### config.mk
export PLATFORM = ihp-sg13g2
export DESIGN_NAME = id_exe_pipe_reg
export DESIGN_NICKNAME = d
export VERILOG_FILES = /design/src/rtl/id_exe_pipe_reg.sv
export SDC_FILE = /design/constraint.sdc
export NUM_CORES = 1
export LEC_CHECK = 0
export BUFFER_PORTS_ARGS = -buffer_cell sg13g2_buf_2
export CORE_MARGIN = 24
export CORE_UTILIZATION = 35
export DETAILED_ROUTE_END_ITERATION = 12
export PLACE_DENSITY = 0.75
export SYNTH_ARGS = -nofsm -noshare
export SYNTH_HDL_FRONTEND = slang
export SYNTH_SLANG_ARGS = --single-unit
export TNS_END_PERCENT = 5
### constraint.sdc
create_clock -name clk -period 1.1 [get_ports clk]
set_input_delay 0.11 -clock clk [delete_from_list [all_inputs] [get_ports clk]]
set_output_delay 0.11 -clock clk [all_outputs]
set_load 0.005 [all_outputs]
### src/rtl/id_exe_pipe_reg.sv
// rtl/id_exe_pipe_reg.sv - decode/execute pipeline register with flush, freeze, valid and bubble counter
// Optional macro FWD_SRC_EN registers source register numbers for the forwarding unit.
module id_exe_pipe_reg #(
    parameter int WORD_W = 32,
    parameter int CNT_W  = 16
) (
    input  logic              clk,
    input  logic              rst,
    input  logic              flush,
    input  logic              freeze,
    input  logic              valid_in,
    input  logic              wb_en_in,
    input  logic              mem_r_en_in,
    input  logic              mem_w_en_in,
    input  logic              b_in,
    input  logic              s_in,
    input  logic [3:0]        exe_cmd_in,
    input  logic [WORD_W-1:0] pc_in,
    input  logic [WORD_W-1:0] val_rn_in,
    input  logic [WORD_W-1:0] val_rm_in,
    input  logic              imm_in,
    input  logic [11:0]       shift_operand_in,
    input  logic [23:0]       signed_imm_24_in,
    input  logic [3:0]        dest_in,
    input  logic [3:0]        sr_in,
    input  logic [3:0]        src1_in,
    input  logic [3:0]        src2_in,
    output logic              valid_out,
    output logic              wb_en_out,
    output logic              mem_r_en_out,
    output logic              mem_w_en_out,
    output logic              b_out,
    output logic              s_out,
    output logic [3:0]        exe_cmd_out,
    output logic [WORD_W-1:0] pc_out,
    output logic [WORD_W-1:0] val_rn_out,
    output logic [WORD_W-1:0] val_rm_out,
    output logic              imm_out,
    output logic [11:0]       shift_operand_out,
    output logic [23:0]       signed_imm_24_out,
    output logic [3:0]        dest_out,
    output logic [3:0]        sr_out,
    output logic [3:0]        src1_out,
    output logic [3:0]        src2_out,
    output logic [CNT_W-1:0]  bubble_cnt
);

    logic [CNT_W-1:0] r_bubble_cnt;
    logic [CNT_W-1:0] w_cnt_inc;
    logic             w_load;

    // Saturating increment: stays at all-ones rather than wrapping.
    assign w_cnt_inc  = (r_bubble_cnt == '1) ? r_bubble_cnt : r_bubble_cnt + 1'b1;
    assign w_load     = !flush && !freeze;
    assign bubble_cnt = r_bubble_cnt;

    always_ff @(posedge clk) begin
        if (rst || flush) begin
            valid_out         <= 1'b0;
            wb_en_out         <= 1'b0;
            mem_r_en_out      <= 1'b0;
            mem_w_en_out      <= 1'b0;
            b_out             <= 1'b0;
            s_out             <= 1'b0;
            exe_cmd_out       <= 4'd0;
            pc_out            <= '0;
            val_rn_out        <= '0;
            val_rm_out        <= '0;
            imm_out           <= 1'b0;
            shift_operand_out <= 12'd0;
            signed_imm_24_out <= 24'd0;
            dest_out          <= 4'd0;
            sr_out            <= 4'd0;
        end else if (w_load) begin
            // An invalid slot still carries its datapath fields but no control effects.
            valid_out         <= valid_in;
            wb_en_out         <= wb_en_in    & valid_in;
            mem_r_en_out      <= mem_r_en_in & valid_in;
            mem_w_en_out      <= mem_w_en_in & valid_in;
            b_out             <= b_in        & valid_in;
            s_out             <= s_in        & valid_in;
            exe_cmd_out       <= exe_cmd_in  & {4{valid_in}};
            pc_out            <= pc_in;
            val_rn_out        <= val_rn_in;
            val_rm_out        <= val_rm_in;
            imm_out           <= imm_in;
            shift_operand_out <= shift_operand_in;
            signed_imm_24_out <= signed_imm_24_in;
            dest_out          <= dest_in;
            sr_out            <= sr_in;
        end
    end

    always_ff @(posedge clk) begin
        if (rst) begin
            r_bubble_cnt <= '0;
        end else if (flush || (w_load && !valid_in)) begin
            r_bubble_cnt <= w_cnt_inc;
        end
    end

`ifdef FWD_SRC_EN
    logic [3:0] r_src1;
    logic [3:0] r_src2;

    always_ff @(posedge clk) begin
        if (rst || flush) begin
            r_src1 <= 4'd0;
            r_src2 <= 4'd0;
        end else if (w_load) begin
            r_src1 <= src1_in;
            r_src2 <= src2_in;
        end
    end

    assign src1_out = r_src1;
    assign src2_out = r_src2;
`else
    logic w_unused_src;

    assign w_unused_src = ^{src1_in, src2_in};
    assign src1_out     = 4'd0;
    assign src2_out     = 4'd0;
`endif

endmodule

==> results by group, run 1 <==
Route
  • Wire per inst: 27.8 um
  • Metal3 WL: 17200 um
  • Metal2 Wirelength: 23300 um
  • Drt via density: 5.25
  • Residual DRC: 0
  • Metal4 WL: 1770 um
  • Antenna viol nets, final: 0
  • Routed Wire Length: 42300 um
  • Vias: 8001
  • Initial drt markers: 549
  • Pre-Repair DR Iteration Count: 5

STA
  • Max-fanout violation count: 1
  • Tmin final: 1.07 ns
  • Final worst path period share: 97.2%
  • Final Hold Violating Endpoints: 0
  • Relative slew slack: 91.9%
  • Worst Clk Skew: 0.00249 ns
  • Pins Over Slew Limit: 0
  • Worst hold slack: 0.143 ns
  • RSZ-0062 raised after global routing: true
  • Setup_tns: 0 ns
  • Final setup viols: 0
  • F_max: 0.935 GHz
  • Slew at the pin closest to its max-slew limit: 0.202 ns

Synth
  • Top-area cell type share of the netlist area: between 60 and 70%
  • Post-Synthesis Cells: approximately 780
  • Synth Cell Area: approximately 0.014 mm^2
  • Seq/Total Area, Yosys: 60.3%
  • Unique masters post-synth: 26
  • Leading area contributor after synthesis: dfrbpq_1
  • FF+latch count, synth: 167
  • Largest cells by area after synthesis: dfrbpq_1, a21oi_1, nand2b_1
  • Mean Syn Cell Area: 17.3 um^2
  • Yosys warns: 1

Placed design
  • # port buffers: 321
  • Dpl hpwl: 29200 um
  • Routability congestion estimate: approximately 0.6

Clock tree
  • Inserted Clock Buffers: 49
  • H-tree depth: 5
  • CTS Buffer Depth: 3
  • Clock slew at reported path FFs: around 0.03 ns
  • Clock sinks: about 170
  • Clock Latency Late Sink: between 0.3 and 0.4 ns
  • CTS tree: built
  • Clk root buf: buf_8

Worst setup path
  • Startpoint types: register
  • CP Cell Sequence: and4_1 > and4_2 > buf_1 > and3_1 > mux2_1
  • CP Capture Type: register
  • Slowest cell delay on critical path: 0.22 ns
  • Top delay family on crit path: simple AND/OR/NAND/NOR gates
  • Worst EP arrival: 1.32 ns
  • Crit path buf inv count: 1
  • Required time worst endpoint: 1.35 ns
  • CP max stage cell: and4_2
  • WS Path Type: register to register
  • Worst-path fanout max: 6

Run status
  • Outcome: complete, but fails checks
  • Violated checks: fanout limit

Floorplanning
  • Die area: 0.0599 mm^2
  • Core region area: 0.0379 mm^2
  • # Taps: 0
  • Row Count: 51
  • Initial Utilization: 35.7%
  • Ports: about 340
  • Chip height: ~240 um
  • Die width: ~240 um

Power
  • Cell Pwr Density: between 700 and 800 mW/mm^2
  • Overall power: 16200 uW
  • Leakage: ~1.2 uW
  • Peak VDD IR: 13400 uV

Final layout
  • # diodes: 0
  • Commonest non-fill, non-tap cell in the layout: buf_2
  • Layout Nets: 1682
  • Final Util: 58.3%
  • Most frequent cells in the layout: buf_2, tiehi, dfrbpq_1
  • Sequential Area: 0.00819 mm^2
  • Area occupied by multi-input gates: approximately 0.0048 mm^2
  • Area added between synthesis and finish: 63.3%
  • Layout cell share with drive strength beyond 1: 26.4%
  • # fillers: 1907

Global route
  • Vias in the first global route: 8146
  • First-pass GRT wire length: about 63000 um
  • All-Layer GR Usage: 9.17%
  • Congestion Overflow GR: 0
  • Initial antenna violation count: 0
  • Largest net degree at the start of global routing: 17

Worst hold path
  • HP Class: input port to register

Run
  • Max-Cap Viols: 0
[flip-flops by register name (all words and copies together) (netlist names)]
name and flops:
valid_out 1, signed_imm_24_out 24, mem_r_en_out 1, shift_operand_out 12, wb_en_out 1, pc_out 32, exe_cmd_out 4, s_out 1
bubble_cnt 16, b_out 1, val_rn_out 32, sr_out 4, val_rm_out 32, imm_out 1, dest_out 4, mem_w_en_out 1
[through the flow]
step / setup WS (ns) / cell area (um^2) / instances
3_3_place_gp: 0.0367 / 18000 / 1312
4_1_cts: 0.0332 / 22100 / 1523
2_1_floorplan: 0.0180 / 14800 / 955
3_5_place_dp: 0.0427 / 18000 / 1312
5_1_grt: -0.0114 / 22100 / 1525
6_report: 0.0303 / 22100 / 1525
[logic make-up after synthesis]
kind of cell           Yosys count  share of synthesized area (%)
AOI/OAI and AO/OA              168                           11.5
DFF                            167                           60.3
other                            2                          0.107
and+or+nand+nor                361                           22.5
buffers and inverters           76                           4.55
muxes                            8                           1.07
[where the power goes]
part | internal (uW) | switching [uW] | total, uW
clock | 4340 | 2060 | 6400
sequential | 8430 | 55.6 | 8480
combinational | 725 | 551 | 1280
[repair_timing]
item	4_1_cts	5_1_grt
endpoints found under the setup margin	0	7
hold buffers	154	0
setup buffers	0	2
resized for setup	0	5
endpoints found under the hold margin	153	0
[synth_stat cells (all sizes together)]
cell      n
dfrbpq  167
a21oi   158
mux2      8
nor3      2
nand4     4
inv       6
and4      9
nor4      2
and3      3
a221oi    5
nor2     11
tiehi     1
and2      6
or3       1
tielo     1
a21o      1
a22oi     1
nand2b  141
buf      70
nor2b     8
nand2   157
o21ai     3
nand3    14
or2       3
[area by class of cell]
cell class | instances | area share (%)
repair buffers | 583 | 28.6
flip-flops and latches | 167 | 37.0
tie cells | 175 | 5.74
clock inverters | 7 | 0.172
multi-input cells | 537 | 21.5
clock buffers | 50 | 6.83
inverters | 6 | 0.148
[worst reg2reg max path: stages (launching register included)]
cell,delay [ns]
dfrbpq_2,0.18
and4_1,0.20
and4_2,0.22
buf_1,0.08
and3_1,0.12
mux2_1,0.15
[routing by layer]
| layer | global-route usage, % | vias up | part of all wire [%] |
|---|---|---|---|
| Metal5 | 0.0568 | - | 0.17 |
| Metal4 | 0.405 | 4 | 4.2 |
| Metal1 | - | 4009 | - |
| Metal2 | 24.0 | 3744 | 55 |
| Metal3 | 13.4 | 244 | 41 |
[worst paths after layout]
check,from,end,slack (ns),cells past startpoint
max reg2reg,bubble_cnt[2]$_SDFFE_PP0P_,bubble_cnt[11]$_SDFFE_PP0P_,0.03,5
max,bubble_cnt[2]$_SDFFE_PP0P_,bubble_cnt[11]$_SDFFE_PP0P_,0.03,5
min reg2reg,val_rm_out[27]$_SDFFE_PP0P_,val_rm_out[27]$_SDFFE_PP0P_,0.29,2
min,flush,bubble_cnt[13]$_SDFFE_PP0P_,0.14,4
Note: power is estimated with default switching activity, not from simulation.
==> run 2: changes to the inputs <==
- SETUP_SLACK_MARGIN: default -> 0.15
==> results by group, run 2 (synthesis gave the netlist of run 1 again) <==
Run status
  • Outcome: complete, but fails checks
  • Violated checks: fanout limit

Worst setup path
  • Worst EP arrival: 1.35 ns (+0.03 ns)
  • CP Capture Type: register
  • Slowest cell delay on critical path: 0.24 ns (+0.02 ns)
  • CP max stage cell: and4_2
  • R2R depth: 5 (unchanged)
  • WS Path Type: register to register
  • RR Endpoint: bubble_cnt[11]$_SDFFE_PP0P_
  • CP Cell Sequence: and4_1 > and4_2 > buf_1 > and3_1 > mux2_1
  • Worst r2r src: bubble_cnt[1]$_SDFFE_PP0P_
  • Required time worst endpoint: 1.35 ns (about the same)
  • Crit path buf inv count: 1 (unchanged)
  • R2R setup slack: 0.008 ns (-0.02 ns)
  • Startpoint types: register
  • Top delay family on crit path: simple AND/OR/NAND/NOR gates
  • Critical Path Source: bubble_cnt[1]$_SDFFE_PP0P_
  • Worst-path fanout max: 6 (unchanged)
  • WP depth: 5 (unchanged)
  • End of the critical path: bubble_cnt[11]$_SDFFE_PP0P_

Placed design
  • Placed cell area: 0.0180 mm^2 (unchanged)
  • Dpl hpwl: 29200 um (unchanged)
  • Routability congestion estimate: 0.599 (unchanged)
  • # port buffers: 321 (unchanged)

STA
  • Worst hold slack: 0.133 ns (-0.0104 ns)
  • Final Hold Violating Endpoints: 0 (unchanged)
  • Slew at the pin closest to its max-slew limit: 0.277 ns (+0.0750 ns)
  • Tmin final: 1.09 ns (+0.0223 ns)
  • Max-fanout violation count: 1 (unchanged)
  • Final worst path period share: 99.3% (+2.0 points)
  • Final setup viols: 0 (unchanged)
  • Pins Over Slew Limit: 0 (unchanged)
  • RSZ-0062 raised after global routing: true
  • F_max: 0.916 GHz (-2.0%)
  • Worst Clk Skew: 0.00314 ns (+0.000652 ns)
  • Relative slew slack: 88.9% (-3.0 points)

Route
  • Pre-Repair DR Iteration Count: 5 (unchanged)
  • Vias: 8037 (+0.45%)
  • Drt via density: 5.25 (about the same)
  • Initial drt markers: 571 (+4.0%)
  • Wire per inst: 27.8 um (+0.19%)
  • Residual DRC: 0 (unchanged)
  • Antenna viol nets, final: 0 (unchanged)
  • Routed Wire Length: 42600 um (+0.65%)

Power
  • Peak VDD IR: 14100 uV (+5.4%)
  • Cell Pwr Density: 726 mW/mm^2 (-0.52%)
  • Leakage: 1.17 uW (-0.70%)

Final layout
  • Layout cell share with drive strength beyond 1: 28.3% (+1.8 points)
  • Biggest regs: pc_out x32, val_rm_out x32, val_rn_out x32
  • Design Area, Final: 0.0223 mm^2 (+0.74%)
  • Commonest non-fill, non-tap cell in the layout: buf_2
  • Most frequent cells in the layout: buf_2, tiehi, dfrbpq_1
  • Layout Nets: 1689 (+0.42%)
  • # diodes: 0 (unchanged)
  • Area added between synthesis and finish: 64.5%
  • # fillers: 1898 (-0.47%)

Floorplanning
  • Row Count: 51 (unchanged)
  • Chip height: 245 um (unchanged)
  • Initial Utilization: 35.7% (unchanged)
  • Die width: 245 um (unchanged)
  • Die area: 0.0599 mm^2 (unchanged)
  • Core region area: 0.0379 mm^2 (unchanged)
  • # Taps: 0 (unchanged)
  • Ports: 338 (unchanged)

Worst hold path
  • HP Class: input port to register

Global route
  • Vias in the first global route: 8197 (+0.63%)
  • All-Layer GR Usage: 9.15% (-0.024 points)
  • First-pass GRT wire length: 62800 um (-0.11%)
  • Largest net degree at the start of global routing: 17 (unchanged)
  • Congestion Overflow GR: 0 (unchanged)
  • Initial antenna violation count: 0 (unchanged)

Clock tree
  • Clock sinks: 167 (unchanged)
  • CTS tree: built
  • Clk root buf: buf_8
  • Inserted Clock Buffers: 49 (unchanged)
  • CTS Buffer Depth: 3 (unchanged)
  • Clock slew at reported path FFs: 0.03 ns (about the same)
  • Clock Latency Late Sink: 0.37 ns (about the same)
  • H-tree depth: 5 (unchanged)

Run
  • Max-Cap Viols: 0 (unchanged)
==> run 2: layout make-up <==
cell class,instances,area [um^2],share of cell area (%)
Clock buffer,50,1510,6.78
Clock inverter,7,38.1,0.171
Inverter,6,32.7,0.146
Multi-Input combinational cell,537,4820,21.6
Sequential cell,167,8200,36.8
Tie cell,175,1270,5.70
Timing Repair Buffer,590,6430,28.8
==> run 2: repair_timing <==
action,in CTS,in global routing
pin swaps,3,15
hold endpoints to repair,153,0
setup buffers,2,7
resized for setup,3,34
endpoints found under the setup margin,16,57
hold buffers,154,0
==> run 2: through the flow <==
step | util [%] | total power, uW | cells | setup TNS, ns | setup WS [ns]
2_1_floorplan | - | 8960 | 955 | 0 | 0.0180
3_3_place_gp | 47.5 | 9410 | 1312 | 0 | 0.0367
3_5_place_dp | 47.5 | 9430 | 1312 | 0 | 0.0427
4_1_cts | 58.4 | 16200 | 1525 | 0 | 0.0734
5_1_grt | 58.8 | 16700 | 1532 | -0.0554 | -0.0321
6_report | 58.8 | 16200 | 1532 | 0 | 0.00798
==> run 2: report_power, final <==
group	switching [uW]	internal (uW)	total, uW
sequential	55.4	8430	8490
clock	2080	4340	6420
combinational	559	732	1290
==> run 2: tightest hold or removal path, delay by kind of cell <==
kind / cells / cell delay [ns]
AO/OA/AOI/OAI: 1 / 0.05
buffers and inverters: 2 / 0.24
AND/OR/NAND/NOR: 1 / 0.06
==> run 2: routing by layer <==
metal,wire length (um),track usage (%),vias up
Metal5,72,0.0568,-
Metal1,-,-,4023
Metal2,23700,24.0,3807
Metal4,1480,0.270,2
Metal3,17400,13.4,205
==> run 2: how the worst min path moves through the flow <==
stage,from,to,depth (start not counted)
6_report,valid_in,s_out$_SDFFE_PP0P_,4
3_3_place_gp,pc_out[11]$_SDFFE_PP0P_,pc_out[11]$_SDFFE_PP0P_,2
4_1_cts,valid_in,exe_cmd_out[0]$_SDFFE_PP0P_,4
5_1_grt,valid_in,s_out$_SDFFE_PP0P_,4
3_5_place_dp,pc_out[11]$_SDFFE_PP0P_,pc_out[11]$_SDFFE_PP0P_,2
2_1_floorplan,pc_in[11],pc_out[11]$_SDFFE_PP0P_,2
